<file path="config.mk">
export PLATFORM = ihp-sg13g2
export DESIGN_NAME = branch_resolve_unit_flat
export DESIGN_NICKNAME = d
export VERILOG_FILES = /design/src/rtl/branch_pkg.sv /design/src/rtl/branch_resolve_unit_if.sv /design/src/rtl/branch_cmp.sv /design/src/rtl/branch_resolve_unit.sv /design/src/flat_wrapper.sv
export SDC_FILE = /design/constraint.sdc
export NUM_CORES = 1
export LEC_CHECK = 0
export BUFFER_PORTS_ARGS = -buffer_cell sg13g2_buf_2
export CAP_MARGIN = 20
export CORE_UTILIZATION = 50
export CTS_CLUSTER_DIAMETER = 150
export DETAILED_ROUTE_END_ITERATION = 6
export GPL_ROUTABILITY_DRIVEN = 0
export PLACE_DENSITY = 0.88
export SYNTH_ARGS = -nofsm -noshare
export SYNTH_HDL_FRONTEND = slang
export SYNTH_SLANG_ARGS = --single-unit
export TNS_END_PERCENT = 1
</file>
<file path="constraint.sdc">
create_clock -name clk -period 2.3 [get_ports clk]
set_clock_uncertainty 0.2 [all_clocks]
set_input_delay 0.115 -clock clk [delete_from_list [all_inputs] [get_ports clk]]
set_output_delay 0.115 -clock clk [all_outputs]
set_load 0.05 [all_outputs]
</file>
<file path="src/rtl/branch_pkg.sv">
`default_nettype none
// +----------------------------------------------------------------------+
// | branch_pkg: shared condition codes, state type and alignment helper   |
// | Rev 1.0                                                               |
// +----------------------------------------------------------------------+
package branch_pkg;

  localparam logic [2:0] F3_BEQ  = 3'b000;
  localparam logic [2:0] F3_BNE  = 3'b001;
  localparam logic [2:0] F3_BLT  = 3'b100;
  localparam logic [2:0] F3_BGE  = 3'b101;
  localparam logic [2:0] F3_BLTU = 3'b110;
  localparam logic [2:0] F3_BGEU = 3'b111;

  localparam int unsigned FALLTHROUGH_INC = 4;

  typedef enum logic [0:0] {
    EMPTY = 1'b0,
    FULL  = 1'b1
  } br_state_e;

  // Low target bits that must be zero for a legal jump destination.
  function automatic logic [1:0] align_mask(input int ialign);
    return (ialign == 16) ? 2'b01 : 2'b11;
  endfunction

endpackage
`default_nettype wire

</file>
<file path="src/rtl/branch_resolve_unit_if.sv">
`default_nettype none
// +----------------------------------------------------------------------+
// | branch_resolve_unit_if: operand/result bus of the branch unit         |
// | Rev 1.0                                                               |
// +----------------------------------------------------------------------+
interface branch_resolve_unit_if #(
  parameter int XLEN  = 32,
  parameter int CNT_W = 16
);
  logic             in_valid;
  logic             in_ready;
  logic [2:0]       funct3;
  logic [XLEN-1:0]  rs1_val;
  logic [XLEN-1:0]  rs2_val;
  logic [XLEN-1:0]  pc;
  logic [XLEN-1:0]  imm;
  logic             out_valid;
  logic             out_ready;
  logic             taken;
  logic [XLEN-1:0]  target;
  logic [XLEN-1:0]  next_pc;
  logic             flush;
  logic             illegal;
  logic             misaligned;
  logic             clr_cnt;
  logic [CNT_W-1:0] br_count;
  logic [CNT_W-1:0] taken_count;

  modport master (
    output in_valid, funct3, rs1_val, rs2_val, pc, imm, out_ready, clr_cnt,
    input  in_ready, out_valid, taken, target, next_pc, flush, illegal,
           misaligned, br_count, taken_count
  );

  modport slave (
    input  in_valid, funct3, rs1_val, rs2_val, pc, imm, out_ready, clr_cnt,
    output in_ready, out_valid, taken, target, next_pc, flush, illegal,
           misaligned, br_count, taken_count
  );
endinterface
`default_nettype wire

</file>
<file path="src/rtl/branch_cmp.sv">
`default_nettype none
// +----------------------------------------------------------------------+
// | branch_cmp: combinational RV32I branch condition evaluation           |
// | Rev 1.0                                                               |
// +----------------------------------------------------------------------+
module branch_cmp
  import branch_pkg::*;
#(
  parameter int XLEN = 32
) (
  input  logic [XLEN-1:0] rs1_i,
  input  logic [XLEN-1:0] rs2_i,
  input  logic [2:0]      funct3_i,
  output logic            taken_o,
  output logic            illegal_o
);

  logic eq;
  logic lt_s;
  logic lt_u;

  assign eq   = (rs1_i == rs2_i);
  assign lt_s = ($signed(rs1_i) < $signed(rs2_i));
  assign lt_u = (rs1_i < rs2_i);

  always_comb begin
    taken_o   = 1'b0;
    illegal_o = 1'b0;
    unique case (funct3_i)
      F3_BEQ:  taken_o = eq;
      F3_BNE:  taken_o = !eq;
      F3_BLT:  taken_o = lt_s;
      F3_BGE:  taken_o = !lt_s;
      F3_BLTU: taken_o = lt_u;
      F3_BGEU: taken_o = !lt_u;
      default: illegal_o = 1'b1;
    endcase
  end

endmodule
`default_nettype wire

</file>
<file path="src/rtl/branch_resolve_unit.sv">
`default_nettype none
// +----------------------------------------------------------------------+
// | branch_resolve_unit: registered branch decision, target, flush, stats |
// | Rev 1.0                                                               |
// +----------------------------------------------------------------------+
module branch_resolve_unit
  import branch_pkg::*;
#(
  parameter int XLEN   = 32,
  parameter int CNT_W  = 16,
  parameter int IALIGN = 32
) (
  input  logic                 clk,
  input  logic                 rst,
  branch_resolve_unit_if.slave bus
);

  br_state_e        state_q, state_d;
  logic             taken_q, illegal_q, misaligned_q;
  logic [XLEN-1:0]  target_q, next_pc_q;
  logic [CNT_W-1:0] br_count_q, taken_count_q;

  logic            cmp_taken, cmp_illegal;
  logic [XLEN-1:0] sum_target, sum_fall;
  logic            mis_comb;
  logic            accept, consume;

  branch_cmp #(.XLEN(XLEN)) u_cmp (
    .rs1_i     (bus.rs1_val),
    .rs2_i     (bus.rs2_val),
    .funct3_i  (bus.funct3),
    .taken_o   (cmp_taken),
    .illegal_o (cmp_illegal)
  );

  assign sum_target = bus.pc + bus.imm;
  assign sum_fall   = bus.pc + XLEN'(FALLTHROUGH_INC);
  assign mis_comb   = cmp_taken & (|(sum_target[1:0] & align_mask(IALIGN)));

  assign bus.out_valid = (state_q == FULL);
  assign bus.in_ready  = !bus.out_valid | bus.out_ready;
  assign accept        = bus.in_valid & bus.in_ready;
  assign consume       = bus.out_valid & bus.out_ready;

  always_comb begin
    state_d = state_q;
    unique case (state_q)
      EMPTY:   if (accept) state_d = FULL;
      FULL:    if (consume && !accept) state_d = EMPTY;
      default: state_d = EMPTY;
    endcase
  end

  always_ff @(posedge clk or posedge rst) begin
    if (rst) begin
      state_q      <= EMPTY;
      taken_q      <= 1'b0;
      illegal_q    <= 1'b0;
      misaligned_q <= 1'b0;
      target_q     <= '0;
      next_pc_q    <= '0;
    end else begin
      state_q <= state_d;
      if (accept) begin
        taken_q      <= cmp_taken;
        illegal_q    <= cmp_illegal;
        misaligned_q <= mis_comb;
        target_q     <= sum_target;
        next_pc_q    <= cmp_taken ? sum_target : sum_fall;
      end
    end
  end

  // Statistics track results the consumer actually took, not accepts.
  always_ff @(posedge clk or posedge rst) begin
    if (rst) begin
      br_count_q    <= '0;
      taken_count_q <= '0;
    end else if (bus.clr_cnt) begin
      br_count_q    <= '0;
      taken_count_q <= '0;
    end else if (consume && !illegal_q) begin
      br_count_q <= br_count_q + 1'b1;
      if (taken_q) taken_count_q <= taken_count_q + 1'b1;
    end
  end

  assign bus.taken       = taken_q;
  assign bus.illegal     = illegal_q;
  assign bus.misaligned  = misaligned_q;
  assign bus.target      = target_q;
  assign bus.next_pc     = next_pc_q;
  assign bus.flush       = bus.out_valid & taken_q;
  assign bus.br_count    = br_count_q;
  assign bus.taken_count = taken_count_q;

endmodule
`default_nettype wire
</file>
<file path="src/flat_wrapper.sv">
// flat-port wrapper written by rule: the top's interface ports become plain ports
module branch_resolve_unit_flat import branch_pkg::*;
#(
  parameter int XLEN   = 32,
  parameter int CNT_W  = 16,
  parameter int IALIGN = 32
)
  (clk, rst, bus_in_valid, bus_funct3, bus_rs1_val, bus_rs2_val, bus_pc, bus_imm, bus_out_ready, bus_clr_cnt, bus_in_ready, bus_out_valid, bus_taken, bus_target, bus_next_pc, bus_flush, bus_illegal, bus_misaligned, bus_br_count, bus_taken_count);
  branch_resolve_unit_if #(.XLEN(XLEN), .CNT_W(CNT_W)) bus_i ();
  input  logic clk;
  input  logic rst;
  input wire logic [$bits(bus_i.in_valid)-1:0] bus_in_valid;
  input wire logic [$bits(bus_i.funct3)-1:0] bus_funct3;
  input wire logic [$bits(bus_i.rs1_val)-1:0] bus_rs1_val;
  input wire logic [$bits(bus_i.rs2_val)-1:0] bus_rs2_val;
  input wire logic [$bits(bus_i.pc)-1:0] bus_pc;
  input wire logic [$bits(bus_i.imm)-1:0] bus_imm;
  input wire logic [$bits(bus_i.out_ready)-1:0] bus_out_ready;
  input wire logic [$bits(bus_i.clr_cnt)-1:0] bus_clr_cnt;
  output wire logic [$bits(bus_i.in_ready)-1:0] bus_in_ready;
  output wire logic [$bits(bus_i.out_valid)-1:0] bus_out_valid;
  output wire logic [$bits(bus_i.taken)-1:0] bus_taken;
  output wire logic [$bits(bus_i.target)-1:0] bus_target;
  output wire logic [$bits(bus_i.next_pc)-1:0] bus_next_pc;
  output wire logic [$bits(bus_i.flush)-1:0] bus_flush;
  output wire logic [$bits(bus_i.illegal)-1:0] bus_illegal;
  output wire logic [$bits(bus_i.misaligned)-1:0] bus_misaligned;
  output wire logic [$bits(bus_i.br_count)-1:0] bus_br_count;
  output wire logic [$bits(bus_i.taken_count)-1:0] bus_taken_count;
  assign bus_i.in_valid = bus_in_valid;
  assign bus_i.funct3 = bus_funct3;
  assign bus_i.rs1_val = bus_rs1_val;
  assign bus_i.rs2_val = bus_rs2_val;
  assign bus_i.pc = bus_pc;
  assign bus_i.imm = bus_imm;
  assign bus_i.out_ready = bus_out_ready;
  assign bus_i.clr_cnt = bus_clr_cnt;
  assign bus_in_ready = bus_i.in_ready;
  assign bus_out_valid = bus_i.out_valid;
  assign bus_taken = bus_i.taken;
  assign bus_target = bus_i.target;
  assign bus_next_pc = bus_i.next_pc;
  assign bus_flush = bus_i.flush;
  assign bus_illegal = bus_i.illegal;
  assign bus_misaligned = bus_i.misaligned;
  assign bus_br_count = bus_i.br_count;
  assign bus_taken_count = bus_i.taken_count;
  branch_resolve_unit #(.XLEN(XLEN), .CNT_W(CNT_W), .IALIGN(IALIGN)) u_core (.clk(clk), .rst(rst), .bus(bus_i));
endmodule
</file>
==> flow_summary.ini, run 1 <==
[critical_path]
crit_path_start_kind = primary input
path_class = primary input to register
end_kind = register
reg2reg_depth = 13
cp_data_required_time_ns = 2.27
r2r-start = u_core.bus.out_valid$_DFF_PP0_
cp.arrival_ns = 2.24
critPathLaunch = bus_pc[14]
timing.rr.end = u_core.bus.br_count[15]$_DFFE_PP0P_
cp_max_fo = 3
r2r_slack_ns = 0.11
crit_end = u_core.bus.target[28]$_DFFE_PP0P_

[timing]
drv_slew = 0
max_freq_mhz = 442
tightest_slew_ns = 0.235
timing.slew.headroom = 0.906
hold_ws_ns = 0.0183
final_hold_viol_count = 0
drv_fanout = 1
setup_viol = 0
finalCritPeriodShare = 0.984
finalCriticalPeriod_ns = 2.26

[cts]
cts_max_level = 4
cts_sinks = 100
clk_latency_ns = 0.30
path_clk_slew_ns = 0.03
cts_inserted_buffers = 17
tritoncts = built
root_buffer = buf_8
clockBufferDepth = 2

[placement]
dp_hpwl_um = 29600
placed_area_um2 = 17100
port_buffers = 237

[synthesis]
synthesis.nets = 1178
synth_seq_area_share = 0.336
yosysUniqueCellTypes = 32
ys_ff_latch = 100
syn_area_per_cell_um2 = 14.0
yosysWarningCount = 1
synth.top_cell.area_share = 0.336
yosys-top-cells-area = dfrbpq_1, xnor2_1, xor2_1
synth.cell_area_um2 = 14600
netlist.top_cell.by_area = dfrbpq_1
synth_cells = 1042

[power]
pwr_density_cell_nw_per_um2 = 331
p_leak_nw = 731
finalPower_w = 0.00622
clock_power_share = 0.258
combPwrFrac = 0.287
ir_drop_mv = 7.19
power_frac_seq = 0.455
internal_power_w = 0.00444
switching_share = 0.286
power.switching_w = 0.00178

[outcome]
status = finished, violations left
violations = fanout limit

[floorplanning]
die_area_um2 = 42400
fp.coreArea_um2 = 28300
die_y_um = 206
initial_core_util = 0.515
num_io_pins = 238
die_x_um = 206
std_cell_rows = 44
tap_cells = 0

[routing]
wl_metal4_um = 2260
routed_wl_um = 37900
dr_total_vias = 8822
viasPerCell = 6.17
drtIter0Drc = 700
ant_nets = 0
wl_metal2_um = 19300
route.metal3.wl_um = 16300
routedWlPerCell_um = 26.5
drc_errors = 0
dr.pass1.iters = 5

[finish]
stdcell_area_um2 = 18800
nets = 1555
n_fill_cell = 1408
layout_common_cells = buf_2, buf_1, dfrbpq_1
layout_commonest_cell = buf_2
diodes = 0
drive_above_1_share = 0.207
area_growth_pct = 28.7

[global_route]
grt_max_degree = 17
antenna_found_initial = 0
grt_use_total = 0.115
grt_pass1_vias = 8500
grt_pass1_wl_um = 56800
grt_overflow = 0

[hold_path]
hold_path_class = primary input to register

[run]
maxCapViolations = 0
-- cell usage after synthesis --
| cell type | n |
|---|---|
| and3_1 | 9 |
| and4_1 | 6 |
| mux2_1 | 36 |
| nand3b_1 | 10 |
| xor2_1 | 60 |
| inv_1 | 62 |
| nor3_1 | 35 |
| buf_1 | 46 |
| or3_1 | 4 |
| or2_1 | 11 |
| nor2b_1 | 22 |
| dfrbpq_1 | 100 |
| buf_4 | 8 |
| nand4_1 | 41 |
| nand2b_1 | 26 |
| nand2_1 | 92 |
| and2_1 | 20 |
| nor3_2 | 2 |
| a21o_1 | 21 |
| buf_16 | 1 |
| and4_2 | 1 |
| buf_2 | 22 |
| a22oi_1 | 17 |
| or4_1 | 19 |
| xnor2_1 | 76 |
| nand3_1 | 37 |
| nor2_1 | 83 |
| a21oi_1 | 50 |
| o21ai_1 | 88 |
| nor4_1 | 13 |
| a221oi_1 | 18 |
| buf_8 | 6 |
-- power by group through the flow --
stage / Clock (W) / Sequential [W] / Combinational (W)
after floorplan: 0 / 0.00331 / 0.000667
after global placement: 0 / 0.00285 / 0.00167
after CTS: 0.00163 / 0.00283 / 0.00176
after global routing: 0.00170 / 0.00286 / 0.00190
after detailed placement: 0 / 0.00285 / 0.00171
final: 0.00161 / 0.00283 / 0.00178
-- timing repair --
| item | CTS | global route |
|---|---|---|
| hold buffers | 36 | 1 |
| gates resized for setup | 1 | 27 |
| setup endpoints to repair | 1 | 43 |
| pin swaps | 0 | 26 |
| setup buffers | 0 | 16 |
| cloned | 0 | 0 |
| hold endpoints to repair | 52 | 1 |
-- worst max-delay path: stages --
cell           delay [ns]
dlygate4sd3_1        0.36
buf_2                0.09
xnor2_1              0.12
nor3_2               0.08
nand4_1              0.06
nand3_1              0.15
or4_1                0.23
a21o_1               0.15
a21o_1               0.15
a21o_1               0.14
o21ai_1              0.12
xor2_1               0.22
xor2_1               0.17
o21ai_1              0.08
-- how the worst min path moves through the flow --
| stage | slack, ns | from | end | cells after the start |
|---|---|---|---|---|
| final | 0.02 | bus_imm[29] | u_core.bus.next_pc[29]$_DFFE_PP0P_ | 5 |
| after global routing | 0.03 | bus_imm[24] | u_core.bus.target[24]$_DFFE_PP0P_ | 4 |
| after CTS | 0.003 | bus_imm[27] | u_core.bus.target[27]$_DFFE_PP0P_ | 4 |
| after detailed placement | 0.06 | bus_clr_cnt | u_core.bus.br_count[9]$_DFFE_PP0P_ | 2 |
| after global placement | 0.06 | bus_clr_cnt | u_core.bus.br_count[9]$_DFFE_PP0P_ | 2 |
| after floorplan | 0.01 | bus_in_valid | u_core.bus.out_valid$_DFF_PP0_ | 1 |
-- sequential cells by signal, summed over array words and instances (netlist names) --
register and cells:
u_core.bus.target 32, u_core.bus.next_pc 32, u_core.bus.taken_count 16, u_core.bus.br_count 16, u_core.bus.misaligned 1, u_core.bus.illegal 1, u_core.bus.taken 1, u_core.bus.out_valid 1
-- area by class of cell --
| class | count | area [um^2] | area share |
|---|---|---|---|
| Clock buffer | 17 | 749 | 0.0399 |
| Clock inverter | 12 | 65.3 | 0.00348 |
| Inverter | 62 | 337 | 0.0180 |
| Sequential cell | 100 | 4900 | 0.261 |
| Timing Repair Buffer | 441 | 4100 | 0.218 |
| Multi-Input combinational cell | 797 | 8630 | 0.460 |
-- cells by family after synthesis --
logic type | synth area share
AND/OR/NAND/NOR | 0.269
AO/OA/AOI/OAI | 0.135
buffers and inverters | 0.0804
XOR/XNOR | 0.135
flip-flops | 0.336
multiplexers | 0.0448
-- metrics by stage --
stage	setup WS, ns	std cells	TNS (ns)	util
finish	0.0371	1429	0	0.663
CTS	0.00522	1415	0	0.654
global route	-0.0421	1429	-0.0978	0.663
global placement	-0.113	1350	-2.14	0.605
detailed placement	-0.188	1350	-4.46	0.605
floorplan	-0.0145	1042	-0.0145	-
-- routing by layer --
| metal | vias to the layer above | global-route usage | share of wire |
|---|---|---|---|
| Metal2 | 4025 | 0.283 | 0.51 |
| Metal1 | 4422 | - | - |
| Metal5 | - | 0 | 0.00066 |
| Metal4 | 6 | 0.0101 | 0.060 |
| Metal3 | 369 | 0.178 | 0.43 |
Power figures use the tool's default switching activity.
==> inputs of run 2 (changes only) <==
--- a/config.mk
+++ b/config.mk
@@ -7,11 +7,12 @@
 export LEC_CHECK = 0
 export BUFFER_PORTS_ARGS = -buffer_cell sg13g2_buf_2
 export CAP_MARGIN = 20
-export CORE_UTILIZATION = 50
+export CORE_UTILIZATION = 51
+export CTS_BUF_LIST = sg13g2_buf_8
 export CTS_CLUSTER_DIAMETER = 150
 export DETAILED_ROUTE_END_ITERATION = 6
 export GPL_ROUTABILITY_DRIVEN = 0
-export PLACE_DENSITY = 0.88
+export PLACE_DENSITY = 0.89
 export SYNTH_ARGS = -nofsm -noshare
 export SYNTH_HDL_FRONTEND = slang
 export SYNTH_SLANG_ARGS = --single-unit
==> run 2 against run 1 <==
  * The run still ends with fanout limit unresolved
  * Wire length decreased by 5.9%
  * Highest routed layer is now Metal4
  * Final area is 3.7% lower
  * Power decreased by 10%
  * Register-to-register slack improved by 0.03 ns
  * Hold slack about the same
  * Die area is 1.6% lower
  * Maximum frequency down 0.95%
==> flow_summary.ini, run 2 (same netlist as run 1, synthesis figures left out) <==
[timing]
final_hold_viol_count = 0
rsz0062_at_grt = yes
drv_slew = 0
timing.slew.headroom = 0.902
finalCriticalPeriod_ns = 2.28
max_freq_mhz = 438
drv_fanout = 1
tightest_slew_ns = 0.245
finalCritPeriodShare = 0.993
setup_viol = 0

[critical_path]
crit_chain = dlygate4sd3_1 > buf_2 > nand4_1 > buf_2 > nor3_2 > nand4_1 > nor3_2 > and4_2 > and3_1 > nand4_1 > or2_1 > xnor2_1 > o21ai_1 > o21ai_1
critPathLaunch = bus_pc[8]
max_stage_delay_ns = 0.37
cp_common_cell = nand4_1
crit_path_start_kind = primary input
end_kind = register
critPathSlowestCell = dlygate4sd3_1
cp_data_required_time_ns = 2.21
cp.arrival_ns = 2.19
cp_max_fo = 8
r2r-start = u_core.bus.out_valid$_DFF_PP0_
path_class = primary input to register

[routing]
wl_metal4_um = 2160
wl_metal2_um = 18400
ant_nets = 0
route.metal3.wl_um = 15200
drc_errors = 0
viasPerCell = 6.19
routedWlPerCell_um = 25.6
dr_total_vias = 8624
routed_wl_um = 35700
dr.pass1.iters = 5
drtIter0Drc = 489
top_layer = Metal4

[finish]
stdcell_area_um2 = 18100
utilization = 0.645
area_growth_pct = 23.9
layout_common_cells = buf_2, buf_1, dfrbpq_1
n_fill_cell = 1417
diodes = 0
nets = 1520
drive_above_1_share = 0.216
layout_commonest_cell = buf_2

[cts]
cts_sinks = 100
root_buffer = buf_8
cts_inserted_buffers = 17
cts_max_level = 4
clk_latency_ns = 0.24
path_clk_slew_ns = 0.03
clockBufferDepth = 2
tritoncts = built

[global_route]
grt_max_degree = 17
grt_pass1_vias = 8396
grt_overflow = 0
grt_pass1_wl_um = 54900
grt_use_total = 0.112
antenna_found_initial = 0

[power]
finalPower_w = 0.00560
p_leak_nw = 742
ir_drop_mv = 4.95
pwr_density_cell_nw_per_um2 = 310

[floorplanning]
std_cell_rows = 44
num_io_pins = 238
fp.coreArea_um2 = 28000
tap_cells = 0
die_x_um = 204
die_area_um2 = 41700
die_y_um = 204
initial_core_util = 0.521

[placement]
placed_area_um2 = 17200
dp_hpwl_um = 29300
port_buffers = 237

[outcome]
status = finished, violations left
violations = fanout limit

[hold_path]
worstHoldStart = bus_imm[1]
hold_path_class = primary input to register

[run]
maxCapViolations = 0
[run 2: where the power goes]
group	internal (W)	switching, W
combinational	0.000657	0.00111
clock	0.000555	0.000450
sequential	0.00272	0.000109
[run 2: metal layers]
| metal | up-vias | GRT usage |
|---|---|---|
| Metal1 | 4357 | - |
| Metal2 | 3916 | 0.288 |
| Metal3 | 351 | 0.171 |
| Metal4 | 0 | 0.00352 |
| Metal5 | - | 0 |
[run 2: path summary, 6_finish.rpt]
kind | to | slack [ns] | cells after the start
hold reg to reg | u_core.bus.next_pc[0]$_DFFE_PP0P_ | 0.09 | 2
setup / recovery | u_core.bus.next_pc[31]$_DFFE_PP0P_ | 0.02 | 14
hold / removal | u_core.bus.next_pc[1]$_DFFE_PP0P_ | 0.02 | 4
setup reg to reg | u_core.bus.taken_count[15]$_DFFE_PP0P_ | 0.14 | 12
min in group asynchronous | u_core.bus.taken_count[12]$_DFFE_PP0P_ | 0.09 | 2
max in group asynchronous | u_core.bus.br_count[6]$_DFFE_PP0P_ | 1.29 | 4
[run 2: area by class of cell]
type | instances | area [um^2] | share of cell area
sequential | 100 | 4900 | 0.271
clock buffer | 17 | 401 | 0.0222
timing repair buffer | 406 | 3770 | 0.208
multi-input combinational | 797 | 8610 | 0.476
clock inverter | 12 | 65.3 | 0.00361
inverter | 62 | 337 | 0.0187
[run 2: timing repair]
item	4_1_cts	5_1_grt
endpoints found under the setup margin	0	40
resized for setup	0	20
hold buffers	16	0
setup buffers	0	8
endpoints found under the hold margin	21	0
[run 2: critical path, delay by kind of cell]
| kind | cells | cell delay [ns] |
|---|---|---|
| and+or+nand+nor | 8 | 1.20 |
| xor gates and xnor gates | 1 | 0.09 |
| AOI/OAI and AO/OA | 2 | 0.17 |
| buffers and inverters | 3 | 0.62 |
[run 2: stage by stage]
step / hold slack (ns) / cells / setup slack (ns) / setup TNS, ns
floorplan: 0.0118 / 1042 / -0.0145 / -0.0145
global placement: 0.0704 / 1341 / -0.0713 / -0.790
detailed placement: 0.0760 / 1341 / -0.167 / -2.59
CTS: 0.00500 / 1386 / 0.0461 / 0
global route: 0.0135 / 1394 / -0.0435 / -0.365
finish: 0.0182 / 1394 / 0.0155 / 0
==> inputs of run 3 (changes only) <==
--- a/config.mk
+++ b/config.mk
@@ -7,12 +7,12 @@
 export LEC_CHECK = 0
 export BUFFER_PORTS_ARGS = -buffer_cell sg13g2_buf_2
 export CAP_MARGIN = 20
-export CORE_UTILIZATION = 51
+export CORE_UTILIZATION = 50
 export CTS_BUF_LIST = sg13g2_buf_8
 export CTS_CLUSTER_DIAMETER = 150
 export DETAILED_ROUTE_END_ITERATION = 6
 export GPL_ROUTABILITY_DRIVEN = 0
-export PLACE_DENSITY = 0.89
+export PLACE_DENSITY = 0.88
 export SYNTH_ARGS = -nofsm -noshare
 export SYNTH_HDL_FRONTEND = slang
 export SYNTH_SLANG_ARGS = --single-unit
==> run 3 against run 2 <==
  * The flow still finishes with violations (fanout limit)
  * Final area decreased by 0.16%
  * Register-to-register slack barely moved
  * Sequential share of layout area hardly changed
  * Final cell count up 0.79%
  * Combinational power is essentially flat
  * Critical path depth rose by 3
  * Non-clock buffer count up 11
  * Wire length rose by 1.2%
  * Via count shrank 1.3%
  * Maximum frequency grew 1.5%
  * Setup slack better by 0.035 ns
  * Clock-buffer cell count did not move
  * Largest cell class unchanged
==> flow_summary.ini, run 3 (same netlist as run 1, synthesis figures left out) <==
[outcome]
status = finished, violations left
violations = fanout limit

[placement]
port_buffers = 237
placed_area_um2 = 17100
dp_hpwl_um = 29600

[floorplanning]
die_y_um = 206
initial_core_util = 0.515
std_cell_rows = 44
fp.coreArea_um2 = 28300
tap_cells = 0
num_io_pins = 238
die_area_um2 = 42400
die_x_um = 206

[critical_path]
cp_top_family = compound AO/OA/AOI/OAI gates
critPathSlowestCell = a221oi_1
crit_chain = buf_2 > xor2_1 > nor3_1 > a221oi_1 > buf_1 > nor4_2 > or4_1 > a21oi_2 > nand3_1 > a21o_1 > a221oi_1 > buf_2 > and2_2 > buf_8 > buf_8 > mux2_1 > mux2_1
cp_data_required_time_ns = 2.22
r2r-start = u_core.bus.out_valid$_DFF_PP0_
max_stage_delay_ns = 0.24
timing.rr.end = u_core.bus.taken_count[15]$_DFFE_PP0P_
crit_end = u_core.bus.next_pc[23]$_DFFE_PP0P_
end_kind = register
r2r_slack_ns = 0.15
critPathBufInv = 5
cp.arrival_ns = 2.17
path_class = primary input to register
reg2reg_depth = 12
crit_path_start_kind = primary input
cp_max_fo = 5
critPathLaunch = bus_rs1_val[17]
path_depth = 17

[global_route]
grt_use_total = 0.110
grt-busiest-layer = Metal2
grt_max_degree = 17
grt_overflow = 0
grt_pass1_wl_um = 54800
antenna_found_initial = 0
grt_use_metal4 = 0.00514
grt_pass1_vias = 8350
gr-usage-metal3 = 0.175
grt_use_metal2 = 0.272

[routing]
ant_nets = 0
dr_total_vias = 8512
viasPerCell = 6.06
drc_errors = 0
routedWlPerCell_um = 25.7
drtIter0Drc = 569
dr.pass1.iters = 4
routed_wl_um = 36100

[cts]
cts_max_level = 4
tritoncts = built
clk_latency_ns = 0.24
root_buffer = buf_8
cts_inserted_buffers = 17
clockBufferDepth = 2
path_clk_slew_ns = 0.04
cts_sinks = 100

[finish]
area_growth_pct = 23.7
nets = 1531
diodes = 0
layout_common_cells = buf_2, buf_1, dfrbpq_1
drive_above_1_share = 0.208
layout_commonest_cell = buf_2
stdcell_area_um2 = 18100

[power]
switching_share = 0.301
pwr_density_cell_nw_per_um2 = 310
power.switching_w = 0.00169
combPwrFrac = 0.312
finalPower_w = 0.00560
p_leak_nw = 755
ir_drop_mv = 4.85
internal_power_w = 0.00392
power_frac_seq = 0.505
clock_power_share = 0.183

[timing]
setup_tns_ns = 0
timing.slew.headroom = 0.900
tightest_slew_ns = 0.251
final_hold_viol_count = 0
finalCriticalPeriod_ns = 2.25
finalCritPeriodShare = 0.978
rsz0062_at_grt = yes
hold_ws_ns = 0.00787
setup_viol = 0
max_freq_mhz = 445
drv_fanout = 1
drv_slew = 0

[hold_path]
hold_path_class = primary input to register
min_path_cells = 3

[run]
maxCapViolations = 0
==> run 3: cell types whose count changed in the layout (fill, tap and decap cells not counted), moves of 2 or more <==
| cell | delta |
|---|---|
| buf_4 | -5 |
| buf_1 | +19 |
| buf_16 | -2 |
| a21oi_2 | +2 |
| nor2b_2 | -3 |
| a21oi_1 | -2 |
| nor2b_1 | +3 |
==> run 3: timing repair <==
action | CTS | global route
hold buffers | 16 | 0
resized for setup | 0 | 20
setup buffers | 0 | 10
hold endpoints to repair | 25 | 0
setup endpoints to repair | 0 | 41
==> run 3: how the worst min path moves through the flow <==
stage               slack (ns)                                 end          from
global placement          0.06  u_core.bus.br_count[9]$_DFFE_PP0P_   bus_clr_cnt
floorplan                 0.01      u_core.bus.out_valid$_DFF_PP0_  bus_in_valid
global route             0.002   u_core.bus.target[25]$_DFFE_PP0P_    bus_pc[25]
CTS                     0.0006  u_core.bus.next_pc[29]$_DFFE_PP0P_    bus_pc[29]
finish                   0.008  u_core.bus.next_pc[29]$_DFFE_PP0P_    bus_pc[29]
detailed placement        0.06  u_core.bus.br_count[9]$_DFFE_PP0P_   bus_clr_cnt
==> run 3: worst min-delay path: cells and delay by family <==
family	cells	cell delay, ns
buffers and inverters	1	0.09
and+or+nand+nor	2	0.19
==> run 3: per-stage QoR <==
step                       util  cells  setup slack, ns
after global routing      0.637   1405          -0.0351
after detailed placement  0.605   1350           -0.188
final                     0.637   1405           0.0503
after global placement    0.605   1350           -0.113
after CTS                 0.630   1395           0.0317
after floorplan               -   1042          -0.0145
==> run 3: per-layer routing <==
| metal | wire length [um] | share of wire |
|---|---|---|
| Metal2 | 18600 | 0.51 |
| Metal3 | 15900 | 0.44 |
| Metal4 | 1620 | 0.045 |
| Metal5 | 10 | 0.00028 |
==> run 3: area by class of cell <==
cell class	count	area, um^2
clock buffer	17	401
clock inverter	12	65.3
fill	1476	10300
inverter	62	337
multi-input combinational	797	8620
sequential	100	4900
timing repair buffer	417	3730
==> run 3: power by group through the flow <==
stage | Sequential, W | Clock [W] | Combinational, W
detailed placement | 0.00285 | 0 | 0.00171
CTS | 0.00283 | 0.00104 | 0.00173
floorplan | 0.00331 | 0 | 0.000667
global route | 0.00285 | 0.00110 | 0.00187
global placement | 0.00285 | 0 | 0.00167
finish | 0.00283 | 0.00102 | 0.00175
